==> src/rtl/wishbone_pkg.sv <==
// Shared types for the Wishbone classic single-transfer controller.
//   wb_status_t     : completion status reported on rsp_status_o
//   wb_ctrl_state_t : controller FSM state encoding
package wishbone_pkg;

  typedef enum logic [1:0] {
    WB_OK      = 2'd0,
    WB_ERR     = 2'd1,
    WB_RTY     = 2'd2,
    WB_TIMEOUT = 2'd3
  } wb_status_t;

  typedef enum logic [1:0] {
    ST_IDLE    = 2'd0,
    ST_REQ     = 2'd1,
    ST_BACKOFF = 2'd2,
    ST_RESP    = 2'd3
  } wb_ctrl_state_t;

endpackage

==> src/rtl/wishbone_classic_timeout.sv <==
// Response wait counter for the Wishbone classic controller.
// Only instantiated when WB_CTRL_TIMEOUT_EN is defined.
//   clk_i     : clock
//   rst_i     : synchronous active-high reset
//   clr_i     : clear the count (held while the request phase is inactive)
//   en_i      : count one request cycle that saw no response
//   expired_o : this is the TIMEOUT_CYCLES-th request cycle without response
module wishbone_classic_timeout
  import wishbone_pkg::*;
#(
  parameter int TIMEOUT_CYCLES = 16
) (
  input  logic clk_i,
  input  logic rst_i,
  input  logic clr_i,
  input  logic en_i,
  output logic expired_o
);

  localparam int CntW = (TIMEOUT_CYCLES < 2) ? 1 : $clog2(TIMEOUT_CYCLES);
  localparam logic [CntW-1:0] LastCnt = CntW'(TIMEOUT_CYCLES - 1);

  logic [CntW-1:0] cnt_q, cnt_d;

  always_comb begin
    cnt_d = cnt_q;
    if (clr_i) begin
      cnt_d = '0;
    end else if (en_i && (cnt_q != LastCnt)) begin
      cnt_d = cnt_q + CntW'(1);
    end
  end

  always_ff @(posedge clk_i) begin
    if (rst_i) begin
      cnt_q <= '0;
    end else begin
      cnt_q <= cnt_d;
    end
  end

  // cnt_q holds the number of silent request cycles already seen, so the
  // current silent cycle is the last one allowed when it equals LastCnt.
  assign expired_o = en_i && (cnt_q == LastCnt);

endmodule

==> src/rtl/wishbone_classic_ctrl.sv <==
// Wishbone classic single-transfer master controller.
// Accepts one command at a time, runs it on the bus, retries on rty_i up to
// MAX_RETRY times (one idle cycle between attempts) and reports a one-cycle
// completion pulse with status and read data.
// Optional feature: define WB_CTRL_TIMEOUT_EN to abort a request that gets no
// response within TIMEOUT_CYCLES request cycles (status TIMEOUT).
// Ports:
//   clk_i, rst_i                 : clock, synchronous active-high reset
//   cmd_valid_i / cmd_ready_o    : command handshake
//   cmd_we_i, cmd_adr_i, cmd_dat_i, cmd_sel_i : command fields
//   rsp_valid_o, rsp_dat_o, rsp_status_o      : completion (wb_status_t)
//   wb_cyc_o, wb_stb_o, wb_we_o, wb_adr_o, wb_dat_o, wb_sel_o : bus request
//   wb_dat_i, wb_ack_i, wb_err_i, wb_rty_i    : bus response
module wishbone_classic_ctrl
  import wishbone_pkg::*;
#(
  parameter int ADDR_WIDTH     = 32,
  parameter int DATA_WIDTH     = 32,
  parameter int MAX_RETRY      = 3,
  parameter int TIMEOUT_CYCLES = 16,
  localparam int SEL_WIDTH     = DATA_WIDTH / 8
) (
  input  logic                  clk_i,
  input  logic                  rst_i,
  input  logic                  cmd_valid_i,
  output logic                  cmd_ready_o,
  input  logic                  cmd_we_i,
  input  logic [ADDR_WIDTH-1:0] cmd_adr_i,
  input  logic [DATA_WIDTH-1:0] cmd_dat_i,
  input  logic [SEL_WIDTH-1:0]  cmd_sel_i,
  output logic                  rsp_valid_o,
  output logic [DATA_WIDTH-1:0] rsp_dat_o,
  output logic [1:0]            rsp_status_o,
  output logic                  wb_cyc_o,
  output logic                  wb_stb_o,
  output logic                  wb_we_o,
  output logic [ADDR_WIDTH-1:0] wb_adr_o,
  output logic [DATA_WIDTH-1:0] wb_dat_o,
  output logic [SEL_WIDTH-1:0]  wb_sel_o,
  input  logic [DATA_WIDTH-1:0] wb_dat_i,
  input  logic                  wb_ack_i,
  input  logic                  wb_err_i,
  input  logic                  wb_rty_i
);

  localparam int RtyW = (MAX_RETRY < 1) ? 1 : $clog2(MAX_RETRY + 1);
  localparam logic [RtyW-1:0] MaxRetry = RtyW'(MAX_RETRY);

  wb_ctrl_state_t state_q, state_d;
  wb_status_t     rsp_status_q, rsp_status_d;

  logic [RtyW-1:0]       retry_q, retry_d;
  logic [DATA_WIDTH-1:0] rsp_dat_q, rsp_dat_d;
  logic                  we_q;
  logic [ADDR_WIDTH-1:0] adr_q;
  logic [DATA_WIDTH-1:0] dat_q;
  logic [SEL_WIDTH-1:0]  sel_q;

  logic accept;
  logic any_rsp;
  logic timeout_hit;

  assign accept  = cmd_valid_i && (state_q == ST_IDLE);
  assign any_rsp = wb_ack_i || wb_err_i || wb_rty_i;

`ifdef WB_CTRL_TIMEOUT_EN
  // Counter is held clear outside REQ, so every entry into REQ (first
  // attempt or after a backoff) starts a fresh wait window.
  wishbone_classic_timeout #(
    .TIMEOUT_CYCLES(TIMEOUT_CYCLES)
  ) u_timeout (
    .clk_i     (clk_i),
    .rst_i     (rst_i),
    .clr_i     (state_q != ST_REQ),
    .en_i      ((state_q == ST_REQ) && !any_rsp),
    .expired_o (timeout_hit)
  );
`else
  assign timeout_hit = 1'b0;
`endif

  always_comb begin
    state_d      = state_q;
    retry_d      = retry_q;
    rsp_dat_d    = rsp_dat_q;
    rsp_status_d = rsp_status_q;
    case (state_q)
      ST_IDLE: begin
        if (cmd_valid_i) begin
          state_d = ST_REQ;
          retry_d = '0;
        end
      end
      ST_REQ: begin
        // err wins over ack, ack wins over rty
        if (wb_err_i) begin
          rsp_status_d = WB_ERR;
          rsp_dat_d    = '0;
          state_d      = ST_RESP;
        end else if (wb_ack_i) begin
          rsp_status_d = WB_OK;
          rsp_dat_d    = we_q ? '0 : wb_dat_i;
          state_d      = ST_RESP;
        end else if (wb_rty_i) begin
          if (retry_q < MaxRetry) begin
            retry_d = retry_q + RtyW'(1);
            state_d = ST_BACKOFF;
          end else begin
            rsp_status_d = WB_RTY;
            rsp_dat_d    = '0;
            state_d      = ST_RESP;
          end
        end else if (timeout_hit) begin
          rsp_status_d = WB_TIMEOUT;
          rsp_dat_d    = '0;
          state_d      = ST_RESP;
        end
      end
      ST_BACKOFF: state_d = ST_REQ;
      ST_RESP:    state_d = ST_IDLE;
      default:    state_d = ST_IDLE;
    endcase
  end

  always_ff @(posedge clk_i) begin
    if (rst_i) begin
      state_q      <= ST_IDLE;
      retry_q      <= '0;
      rsp_dat_q    <= '0;
      rsp_status_q <= WB_OK;
      we_q         <= 1'b0;
      adr_q        <= '0;
      dat_q        <= '0;
      sel_q        <= '0;
    end else begin
      state_q      <= state_d;
      retry_q      <= retry_d;
      rsp_dat_q    <= rsp_dat_d;
      rsp_status_q <= rsp_status_d;
      if (accept) begin
        we_q  <= cmd_we_i;
        adr_q <= cmd_adr_i;
        dat_q <= cmd_dat_i;
        sel_q <= cmd_sel_i;
      end
    end
  end

  // Handshake and strobes are forced low while reset is asserted so that an
  // aborted transfer drops off the bus and no stale pulse escapes.
  assign cmd_ready_o  = (state_q == ST_IDLE) && !rst_i;
  assign wb_cyc_o     = (state_q == ST_REQ) && !rst_i;
  assign wb_stb_o     = (state_q == ST_REQ) && !rst_i;
  assign rsp_valid_o  = (state_q == ST_RESP) && !rst_i;

  assign wb_we_o      = we_q;
  assign wb_adr_o     = adr_q;
  assign wb_dat_o     = dat_q;
  assign wb_sel_o     = sel_q;
  assign rsp_dat_o    = rsp_dat_q;
  assign rsp_status_o = rsp_status_q;

endmodule
==> config.mk <==
export PLATFORM = ihp-sg13g2
export DESIGN_NAME = wishbone_classic_ctrl
export DESIGN_NICKNAME = d
export VERILOG_FILES = /design/src/rtl/wishbone_pkg.sv /design/src/rtl/wishbone_classic_timeout.sv /design/src/rtl/wishbone_classic_ctrl.sv
export SDC_FILE = /design/constraint.sdc
export NUM_CORES = 1
export LEC_CHECK = 0
export BUFFER_PORTS_ARGS = -buffer_cell sg13g2_buf_2
export CORE_MARGIN = 25
export CORE_UTILIZATION = 30
export DETAILED_ROUTE_END_ITERATION = 16
export GPL_ROUTABILITY_DRIVEN = 0
export PLACE_DENSITY = 0.56
export SYNTH_ARGS = -nofsm -noshare
export SYNTH_HDL_FRONTEND = slang
export SYNTH_SLANG_ARGS = --single-unit
==> constraint.sdc <==
create_clock -name clk_i -period 1 [get_ports clk_i]
set_clock_uncertainty 0.1 [all_clocks]
set_input_delay 0.1 -clock clk_i [delete_from_list [all_inputs] [get_ports clk_i]]
set_output_delay 0.1 -clock clk_i [all_outputs]
set_load 0.02 [all_outputs]
; Yosys cells after proc, flatten, opt, wreduce, memory -nomap -nowiden
; Cells that the tools add are included.
; Widths: inputs -> output; s select.
[op_classes]
n_mux = 21
order_cmp = 1
add_sub_neg = 1
n_reduce_logical = 11
eq_ne = 10
[ops]
columns = operator, n
row1 = $mux 32, 5
row2 = $mux 2, 13
row3 = $ne 2x2->1 const B, 5
row4 = $pmux 2 s4, 1
row5 = $reduce_and 6->1, 1
row6 = $eq 2x2->1 const B, 2
row7 = $logic_and 1x1->1, 4
row8 = $ne 4x4->1 const B, 1
row9 = $pmux 2 s2, 1
row10 = $ne 3x3->1 const B, 1
row11 = $reduce_and 3->1, 1
row12 = $reduce_bool 3->1, 1
row13 = $add 2x1->2 const B, 1
row14 = $eq 2x1->1 const B, 1
row15 = $logic_not 2->1, 1
row16 = $lt 2x2->1 const B, 1
row17 = $reduce_and 2->1, 1
row18 = $reduce_bool 2->1, 1
row19 = $logic_not 1->1, 1
row20 = $mux 1, 1
[totals]
word_cells = 52
reg_bits = 107
input_bits = 107
output_inout_bits = 107

; Logic depth before layout (Yosys ltp)
; Gate-level depths: netlist of run 1.
[logic_depth]
word_depth = 6
depth_mapped = 7
depth_no_buf = 4

; Least setup slack after synthesis of run 1
; Ideal clock, no wire load.
[synth_path]
kind = reg2reg
start = register state_q[0]
end = register rsp_status_q[1] (netlist: rsp_status_o[1])
setup_slack_ns = -0.103
required_time_ns = 0.762
stages_incl_launch_ff = 7
n_path_buf = 2
arrival_ns = 0.865
cell_sequence = dfrbpq_1 > nor2b_2 > o21ai_1 > or2_1 > buf_8 > buf_16 > a221oi_1
[synth_between]
elab_chain_cells = 2
[synth_rtl]
columns = element, line
row1 = start: declaration, wishbone_classic_ctrl.sv:49  ; wb_ctrl_state_t state_q, state_d;
row2 = start signal: assignment, wishbone_classic_ctrl.sv:136  ; state_q <= state_d;
row3 = $eq 2x1->1, wishbone_classic_ctrl.sv:87  ; case (state_q)
row4 = $reduce_and 3->1 (no line), --
row5 = end signal: assignment, wishbone_classic_ctrl.sv:139  ; rsp_status_q <= rsp_status_d;
row6 = end: declaration, wishbone_classic_ctrl.sv:50  ; wb_status_t rsp_status_q, rsp_status_d;
; Every way passes these cells.
; A chain may end at the register's enable or synchronous reset.

; Final worst setup path of run 1
[layout_path]
start = register state_q[1]
end = output wb_stb_o
[layout_between]
elab_chain_cells = 2
[layout_rtl]
columns = element, line
row1 = $eq 2x1->1, wishbone_classic_ctrl.sv:153  ; assign wb_stb_o = (state_q == ST_REQ) && !rst_i;
row2 = $logic_and 1x1->1, wishbone_classic_ctrl.sv:153
row3 = end: declaration, wishbone_classic_ctrl.sv:35  ; output logic wb_stb_o,
; Every way passes these cells.

==> results of run 1 <==
logic make-up (layout without fill, tap and decap cells):
kind of cell           Yosys count  after routing  synth area share [%]
buffers and inverters           41            427                  4.87
and+or+nand+nor                225            225                  20.5
AOI/OAI and AO/OA               75             75                  7.80
other                            1            107                0.0826
muxes                           34             34                  7.08
DFF                            107            107                  59.6
worst paths after layout:
| path | slack [ns] | endpoint | startpoint | cells after the start |
|---|---|---|---|---|
| min reg2reg | 0.19 | wb_dat_o[8]$_SDFFE_PP0P_ | wb_dat_o[8]$_SDFFE_PP0P_ | 2 |
| min | 0.04 | rsp_status_o[1]$_SDFFE_PP0P_ | wb_ack_i | 4 |
| max reg2reg | -0.07 | rsp_dat_o[28]$_SDFFE_PP0P_ | state_q[1]$_SDFFE_PP0P_ | 7 |
| max | -0.08 | wb_stb_o | state_q[1]$_SDFFE_PP0P_ | 5 |
layer usage:
layer,track usage [%],part of all wire (%),vias to the layer above
Metal1,-,-,2531
Metal2,16.0,53,2062
Metal3,11.2,46,41
Metal4,0.00906,1.2,0
Metal5,0,0,-
flip-flops by register name (all words and copies together), names as in the netlist:
name,cells
wb_sel_o,4
wb_dat_o,32
wb_we_o,1
state_q,2
retry_q,2
rsp_dat_o,32
rsp_status_o,2
wb_adr_o,32
final cells by class:
class	count	area (sq um)
clock buffers	17	749
clock inverters	5	27.2
tie cells	107	777
multi-input cells	334	3430
fillers	1528	13100
inverters	4	34.5
flip-flops and latches	107	5250
repair buffers	401	5030
worst reg2reg max path, stage by stage, from the launching register on:
cell and delay [ns]:
dfrbpq_2 0.19, buf_2 0.09, nor2b_2 0.06, o21ai_1 0.06, or2_1 0.13, buf_8 0.10
buf_8 0.09, mux2_2 0.14
report_power, final:
part	internal [mW]	switching, mW	total [mW]
clock network	2.41	1.25	3.66
logic	0.957	0.754	1.71
registers	6.08	0.0697	6.15
total	9.45	2.08	11.5
placed cells by master (no fill, tap or decap), types with 3 or more instances in the layout:
cell type	Yosys	final
a21oi_1	70	38
a21oi_2	0	32
and2_1	34	33
buf_1	29	33
buf_16	3	21
buf_2	4	222
buf_4	0	3
buf_8	1	36
dfrbpq_1	107	105
dlygate4sd3_1	0	103
inv_1	4	8
mux2_1	31	31
mux2_2	3	3
nand2_1	142	108
nand2_2	0	34
nor2b_1	34	34
nor3_1	5	4
o21ai_1	4	4
tiehi	1	107
stage by stage:
stage | hold slack [ns] | total power [mW] | util [%] | instance area (sq um) | setup TNS (ns)
after floorplan | 0.103 | 6.81 | - | 9580 | -1.99
after global placement | 0.170 | 7.44 | 42.9 | 12200 | -4.61
after detailed placement | 0.171 | 7.45 | 42.9 | 12200 | -4.33
after CTS | 0.0364 | 11.4 | 52.3 | 14800 | -5.64
after global routing | 0.0527 | 11.9 | 54.0 | 15300 | -11.33
final | 0.0414 | 11.5 | 54.0 | 15300 | -4.32
what timing repair did:
item                                    CTS  global route
resized for setup                        16            79
pin swaps                                 4             6
setup buffers                             8             3
hold endpoints to repair                102             0
hold buffers                            103             0
endpoints found under the setup margin   80           108
==> results.tsv, run 1 <==
stage	metric	value	unit
placed_design	dp_hpwl	18.8	mm
clock_tree	cts_buffers	17	
clock_tree	cts.sinks	107	
power	power.density	754	nW/um^2
final_layout	layoutNonFillerInstCount	975	
timing	worst_pin_slew	0.194	ns
floorplan	row_count	44	
drt	wl_metal4	305	um
drt	drt-metal2-wl	13.5	mm
yosys	ys_seq_area_share	59.6	%
placed_design	dp_slack	-0.149	ns
worst_hold_path	hp-class	in -> reg	
placed_design	dpl.cell_count	839	
clock_tree	clock_path_buffers	2	
final_layout	syn2layout_area_growth	74.0	%
global_route	antenna_found_initial	0	
drt	drt_pre_antenna_iters	4	
drt	via_count	4634	
final_layout	antenna_cells	0	
clock_tree	cts_tree	done	
critical_path	crit_type	reg -> out	
yosys	ys_ff_latch	107	
yosys	synth_warnings	1	
clock_tree	clk-insertion-delay-late	0.30	ns
timing	timing.fmax	924	MHz
critical_path	max_stage_delay	0.19	ns
yosys	yosys.cell_count.top_type	nand2_1	
critical_path	critPathArrivalTime	0.88	ns
drt	routed_wl	25.6	mm
critical_path	end_kind	output port	
timing	hold_viol	0	
floorplan	design.portCount	214	
critical_path	worstSetupStartpointType	flop	
yosys	synthDistinctLibCells	22	
timing	finalSetupViolCount	104	
timing	fin_crit_sh	108	%
timing	drv_fanout	1	
drt	final_antenna_net_count	0	
yosys	syn_avg_cell_area	18.2	sq um
critical_path	cp_cell_sequence	buf_8 > inv_8 > nand2_2 > nor2_2 > buf_8	
power	ir_drop	23300	uV
critical_path	worst_path_max_delay_cell	dfrbpq_2	
status	status	complete, but fails checks	
run	maxCapViolCount	0	
status	violations	max-fanout violations, negative setup slack	
global_route	grt_usage	6.67	%
drt	wl_metal3	11.8	mm
yosys	synthCells	483	
timing	maxSlewHeadroom	92.3	%
clock_tree	clk_pin_slew_worst_paths	0.03	ns
drt	drc_errors	0	
critical_path	cp_num_buf_inv	3	
clock_tree	htree_levels	4	
critical_path	required	0.80	ns
critical_path	path_max_fanout	3	
yosys	synth_ff_type	dfrbpq_1	
yosys	yosysTopAreaCell	dfrbpq_1	
global_route	grt_pass1_vias	4896	
global_route	grt_overflow	0	
power	leakage	956	nW
drt	wl_per_cell	26.2	um
yosys	syn_area	8790	sq um
clock_tree	root_buffer	buf_8	
floorplan	dieArea	48900	sq um
critical_path	critical-path-top-delay-family	buffers and inverters	
floorplan	core-area	28300	sq um
yosys	synth_top_area_share	59.6	%
timing	drv_slew	0	
final_layout	drive_gt1_share	36.9	%
critical_path	crit_top_cell	buf_8	
timing	rsz0062_at_grt	true	
drt	vias_per_cell	4.75	
global_route	grt_pass1_wl	36.0	mm
floorplan	initial_core_util	31.0	%
drt	drtIter0Drc	183	
floorplan	die_h	221	um
floorplan	die_w	221	um
floorplan	tap_cells	0	
yosys	synthTopCellsByCount	nand2_1 (142), dfrbpq_1 (107), a21oi_1 (70), and2_1 (34), nor2b_1 (34)	
placed_design	port_buffers	213	
timing	setup_ws	-0.0824	ns
yosys	synthTopCellsByArea	dfrbpq_1 (60%), nand2_1 (12%), a21oi_1 (7.2%)	
global_route	grt_max_degree	17	
final_layout	final_nets	1079	
timing	fin_crit	1.08	ns
No activity file was read; power rests on OpenSTA's default activity.
==> run 2, diff against run 1 <==
- CORE_UTILIZATION: 30 -> 45
- PLACE_DENSITY: 0.56 -> 0.78
==> run 2 against run 1 <==
  * The flow still finishes with violations (max-fanout violations, negative setup slack)
  * Critical path depth is 1 higher
  * Sequential cell count stayed put
  * Die area is 26% lower
  * Combinational power decreased by 9.9%
  * Global-route usage grew 3.2 points
  * Sequential share of layout area up 1.2 points
  * Wire length increased by 4.6%
  * Design area down 3.4%
  * Count of clock-buffer cells in the layout rose by 10
  * Critical path type is now reg -> reg
  * Largest cell class unchanged
==> results.tsv, run 2 (synthesized netlist as in run 1, its figures left out) <==
stage	metric	value	unit	change
status	status	complete, but fails checks		
status	violations	max-fanout violations, negative setup slack		
timing	drv_slew	0		unchanged
power	p_sw_share	17.8	%	-0.23 points
final_layout	drive_gt1_share	29.5	%	-7.4 points
clock_tree	clk_pin_slew_worst_paths	0.03	ns	about the same
power	combPwrFrac	13.4	%	-1.5 points
final_layout	layoutNonFillerInstCount	980		+0.51%
global_route	grt_max_degree	17		unchanged
timing	finalSetupViolCount	96		-7.7%
drt	wl_per_cell	27.3	um	+4.1%
final_layout	regArea	5250	sq um	unchanged
timing	hold_viol	0		unchanged
power	clkPwrFrac	32.9	%	+1.1 points
placed_design	dp_slack	-0.143	ns	+0.00676 ns
critical_path	required	1.07	ns	+0.27 ns
critical_path	end_kind	flop		
drt	drtIter0Drc	327		+79%
run	maxCapViolCount	0		unchanged
power	p_int	9.43	mW	-0.20%
floorplan	core-area	18900	sq um	-33%
power	power.density	777	nW/um^2	+3.0%
final_layout	final_common_cell	buf_2		
clock_tree	clk-insertion-delay-late	0.29	ns	about the same
clock_tree	cts_buffers	17		unchanged
floorplan	initial_core_util	46.4	%	+15 points
clock_tree	cts_tree	done		
timing	rsz0062_at_grt	true		
drt	via_count	4862		+4.9%
power	leakage	404	nW	-58%
placed_design	port_buffers	213		unchanged
global_route	grt_overflow	0		unchanged
critical_path	critPathArrivalTime	1.18	ns	+0.30 ns
clock_tree	htree_levels	4		unchanged
floorplan	dieArea	36000	sq um	-26%
clock_tree	root_buffer	buf_8		
placed_design	dp_hpwl	18.8	mm	+0.11%
clock_tree	clock_path_buffers	2		unchanged
final_layout	fill_cells	750		-51%
power	switching_power	2.04	mW	-1.7%
floorplan	row_count	36		-18%
global_route	grt_pass1_vias	5122		+4.6%
drt	vias_per_cell	4.96		+4.4%
final_layout	syn2layout_area_growth	68.0	%	
floorplan	design.portCount	214		unchanged
timing	timing.fmax	899	MHz	-2.6%
global_route	antenna_found_initial	0		unchanged
power	pwr-share-seq	53.7	%	+0.4 points
final_layout	multiInputGateArea	3150	sq um	-8.0%
worst_hold_path	hp-class	in -> reg		
power	ir_drop	26000	uV	+12%
global_route	grt_usage	9.83	%	+3.2 points
timing	fin_crit_sh	111	%	+2.9 points
floorplan	die_w	190	um	-14%
critical_path	worstSetupStartpointType	flop		
final_layout	layout_common_cells	buf_2 (225), nand2_1 (138), tiehi (107)		
timing	drv_fanout	1		unchanged
critical_path	path_max_fanout	8		+5
drt	drt_pre_antenna_iters	4		unchanged
drt	drc_errors	0		unchanged
critical_path	crit_type	reg -> reg		
floorplan	die_h	190	um	-14%
timing	maxSlewHeadroom	92.5	%	+0.25 points
placed_design	dpl.cell_count	839		unchanged
timing	worst_pin_slew	0.187	ns	-0.00622 ns
timing	setup_ws	-0.112	ns	-0.0293 ns
timing	fin_crit	1.11	ns	+0.0293 ns
clock_tree	cts.sinks	107		unchanged
drt	routed_wl	26.7	mm	+4.6%
global_route	grt_pass1_wl	39.0	mm	+8.4%
final_layout	final_nets	1074		-0.46%
final_layout	antenna_cells	0		unchanged
floorplan	tap_cells	0		unchanged
drt	final_antenna_net_count	0		unchanged
run 2: changes by cell type in the layout (fill, tap and decap cells not counted), moves of 17 or more:
cell	before	now
a21oi_1	38	69
a21oi_2	32	1
nand2_1	108	138
nand2_2	34	4
buf_1	33	50
buf_8	36	19
run 2: layer usage:
layer | vias up | GRT usage, % | share of wire [%] | wire length, um
Metal1 | 2528 | - | - | -
Metal2 | 2225 | 26.2 | 57 | 15300
Metal3 | 105 | 14.2 | 41 | 10900
Metal4 | 4 | 0.258 | 2.2 | 576
Metal5 | - | 0 | 0.056 | 15
run 2: cell type report:
class                      instances  share of cell area [%]
clock buffer                      27                    5.57
sequential                       107                    35.5
clock inverter                     5                   0.184
inverter                           4                   0.270
timing repair buffer             396                    31.9
tie                              107                    5.26
multi-input combinational        334                    21.3
run 2: through the flow:
step	power (mW)	instance area [sq um]	util (%)	TNS, ns	hold slack [ns]
after floorplan	6.81	9580	-	-1.99	0.103
after CTS	11.5	14700	77.7	-4.35	0.0142
after global placement	7.31	11900	62.8	-3.18	0.169
final	11.5	14800	78.0	-5.21	0.0263
after detailed placement	7.34	11900	62.8	-5.95	0.174
after global routing	11.8	14800	78.0	-11.87	0.0234
run 2: path summary, 6_finish.rpt:
| path | endpoint | startpoint | cells past startpoint | slack (ns) |
|---|---|---|---|---|
| setup / recovery | rsp_dat_o[10]$_SDFFE_PP0P_ | state_q[0]$_SDFFE_PP0P_ | 6 | -0.11 |
| hold / removal | wb_adr_o[1]$_SDFFE_PP0P_ | rst_i | 4 | 0.03 |
| setup reg to reg | rsp_dat_o[10]$_SDFFE_PP0P_ | state_q[0]$_SDFFE_PP0P_ | 6 | -0.11 |
| hold reg to reg | wb_adr_o[6]$_SDFFE_PP0P_ | wb_adr_o[6]$_SDFFE_PP0P_ | 2 | 0.20 |
run 2: critical path, stage by stage (launching register included):
cell and delay [ns]:
dfrbpq_2 0.20, nor2b_2 0.12, o21ai_1 0.08, or2_1 0.14
buf_8 0.11, buf_16 0.09, mux2_1 0.14
run 2: timing repair:
action | CTS | global route
endpoints found under the setup margin | 95 | 107
resized for setup | 34 | 5
pin swaps | 7 | 3
hold buffers | 102 | 0
setup buffers | 5 | 3
endpoints found under the hold margin | 102 | 0
run 2: power groups by stage:
| stage | logic [mW] | clock network [mW] | registers [mW] |
|---|---|---|---|
| finish | 1.54 | 3.77 | 6.15 |
| global route | 1.65 | 3.99 | 6.17 |
| CTS | 1.48 | 3.83 | 6.15 |
| detailed placement | 1.14 | 0 | 6.20 |
| global placement | 1.12 | 0 | 6.19 |
| floorplan | 0.496 | 0 | 6.31 |
==> run 3, diff against run 2 <==
- CORE_UTILIZATION: 45 -> 50
- PLACE_DENSITY: 0.78 -> 0.83
- SETUP_SLACK_MARGIN: unset -> 0.05
- clock period: 1 -> 1.15 ns (I/O delays scaled with it)
==> run 3 against run 2 <==
  * The flow finishes with violations (max-fanout violations)
  * Sequential power fell by 13%
  * Via count rose by 12%
  * Critical path depth rose by 2
  * Count of clock-buffer cells in the layout fell by 10
  * Sequential share of layout area rose by 0.43 points
  * Design area fell by 1.2%
  * Clock power fell by 47%
  * Non-clock buffer count did not move
  * Die area fell by 7.4%
  * Global-route usage rose by 1.7 points
  * Power fell by 23%
  * Register-to-register slack improved by 0.11 ns
  * Largest cell class unchanged
==> results.tsv, run 3 (synthesized netlist as in run 1, its figures left out) <==
stage	metric	value	unit	change
floorplan	core-area	17000	sq um	-10%
placed_design	dp_hpwl	18.7	mm	-0.63%
global_route	grt_pass1_vias	5311		+3.7%
critical_path	crit_type	reg -> reg		
power	ir_drop	22500	uV	-14%
drt	wl_per_cell	32.0	um	+17%
power	finalPower	8.81	mW	-23%
timing	timing.fmax	871	MHz	-3.2%
timing	worst_pin_slew	0.229	ns	+0.0417 ns
drt	vias_per_cell	5.62		+13%
floorplan	design.portCount	214		unchanged
global_route	antenna_found_initial	0		unchanged
global_route	busiest_layer	Metal2		
critical_path	r2r_cells	8		+2
worst_hold_path	hold_start	rst_i		
critical_path	worstSetupStartpointType	flop		
clock_tree	cts.sinks	107		unchanged
final_layout	fin_area	14600	sq um	-1.2%
final_layout	final_nets	1074		unchanged
floorplan	tap_cells	0		unchanged
global_route	grt_use_metal3	16.3	%	+2.1 points
final_layout	fill_cells	526		-30%
status	violations	max-fanout violations		
timing	drv_slew	0		unchanged
global_route	grt_max_degree	17		unchanged
global_route	use_metal4	0.575	%	+0.32 points
final_layout	syn2layout_area_growth	66.0	%	
floorplan	die_h	183	um	-3.8%
drt	drc_errors	0		unchanged
critical_path	crit_path_start	state_q[1]$_SDFFE_PP0P_		
critical_path	critPathArrivalTime	1.25	ns	+0.07 ns
final_layout	final_common_cell	buf_2		
final_layout	drive_gt1_share	32.9	%	+3.4 points
power	power.density	604	nW/um^2	-22%
floorplan	row_count	34		-5.6%
floorplan	dieArea	33300	sq um	-7.4%
clock_tree	cts_buffers	17		unchanged
floorplan	die_w	183	um	-3.8%
critical_path	end_kind	flop		
clock_tree	htree_levels	4		unchanged
critical_path	path_max_fanout	8		unchanged
drt	drtIter0Drc	422		+29%
timing	rsz0062_at_grt	true		
critical_path	r2r_start	state_q[1]$_SDFFE_PP0P_		
clock_tree	cts_tree	done		
clock_tree	clk_pin_slew_worst_paths	0.04	ns	about the same
drt	via_count	5454		+12%
timing	maxSlewHeadroom	90.9	%	-1.7 points
worst_hold_path	hp-class	in -> reg		
clock_tree	clk-insertion-delay-late	0.33	ns	+0.04 ns
power	leakage	301	nW	-26%
timing	fin_crit_sh	99.9	%	-11 points
critical_path	reg2reg_to	wb_dat_o[4]$_SDFFE_PP0P_		
timing	fin_crit	1.15	ns	+0.0368 ns
drt	final_antenna_net_count	0		unchanged
drt	routed_wl	31.0	mm	+16%
timing	finalSetupViolCount	0		-100%
placed_design	port_buffers	213		unchanged
timing	drv_fanout	1		unchanged
critical_path	endpoint	wb_dat_o[4]$_SDFFE_PP0P_		
placed_design	place_area	11800	sq um	-0.79%
run	maxCapViolCount	0		unchanged
timing	hold_viol	0		unchanged
global_route	grt_usage	11.6	%	+1.7 points
critical_path	required	1.25	ns	+0.18 ns
clock_tree	clock_path_buffers	2		unchanged
final_layout	layout_common_cells	buf_2 (228), nand2_1 (127), tiehi (107)		
drt	drt_pre_antenna_iters	6		+2
floorplan	initial_core_util	51.8	%	+5.4 points
clock_tree	root_buffer	buf_4		
global_route	grt_overflow	0		unchanged
global_route	metal2_usage	31.1	%	+4.9 points
status	status	complete, but fails checks		
global_route	grt_pass1_wl	42.2	mm	+8.3%
critical_path	reg2reg_slack	0.002	ns	+0.11 ns
final_layout	antenna_cells	0		unchanged
==> run 3: timing repair <==
action / CTS / global route
pin swaps: 5 / 16
endpoints found under the hold margin: 105 / 1
gates cloned: 0 / 0
gates resized for setup: 16 / 66
setup endpoints to repair: 45 / 94
hold buffers: 105 / 1
setup buffers: 8 / 5
==> run 3: routing by layer <==
| metal | up-vias | wire length [um] | part of all wire (%) |
|---|---|---|---|
| Metal1 | 2518 | - | - |
| Metal2 | 2643 | 16800 | 54 |
| Metal3 | 281 | 12300 | 40 |
| Metal4 | 12 | 1800 | 5.8 |
| Metal5 | - | 84 | 0.27 |
==> run 3: how the worst min path moves through the flow <==
stage / to / slack [ns] / depth (start not counted)
floorplan: wb_adr_o[21]$_SDFFE_PP0P_ / 0.12 / 2
global placement: retry_q[1]$_SDFFE_PP0P_ / 0.18 / 2
finish: state_q[1]$_SDFFE_PP0P_ / 0.02 / 3
CTS: state_q[0]$_SDFFE_PP0P_ / 0.002 / 3
global route: state_q[1]$_SDFFE_PP0P_ / 0.01 / 3
detailed placement: wb_dat_o[3]$_SDFFE_PP0P_ / 0.19 / 2
==> run 3: power by group <==
| part | internal, mW | total [mW] | switching (mW) |
|---|---|---|---|
| sequential | 5.27 | 5.35 | 0.0766 |
| combinational | 0.782 | 1.48 | 0.698 |
| clock | 1.06 | 1.98 | 0.913 |
| total | 7.12 | 8.81 | 1.69 |
==> run 3: cell type report <==
| class | count | area [sq um] | share of cell area (%) |
|---|---|---|---|
| flip-flops and latches | 107 | 5250 | 35.9 |
| repair buffers | 396 | 4840 | 33.2 |
| multi-input cells | 334 | 3270 | 22.4 |
| tie cells | 107 | 777 | 5.32 |
| clock buffers | 17 | 392 | 2.69 |
| inverters | 4 | 36.3 | 0.249 |
| clock inverters | 5 | 27.2 | 0.187 |
==> run 3: worst max-delay path, cell delays in order, from the launching register on <==
cell,delay (ns)
dfrbpq_2,0.20
buf_8,0.08
nor2_2,0.07
and2_2,0.14
buf_2,0.09
buf_8,0.09
buf_8,0.08
nand2_1,0.07
a21oi_1,0.09
==> run 3: metrics by stage <==
stage          setup TNS (ns)  hold slack, ns  setup slack, ns  utilization, %  std cells
6_report                    0          0.0184          0.00150            86.0        970
5_1_grt                 -1.42          0.0139          -0.0507            86.0        970
4_1_cts                     0         0.00217          0.00400            83.2        964
3_5_place_dp           -0.997           0.188           -0.138            69.6        829
3_3_place_gp                0           0.184           0.0191            69.6        828
2_1_floorplan               0           0.118           0.0525               -        589
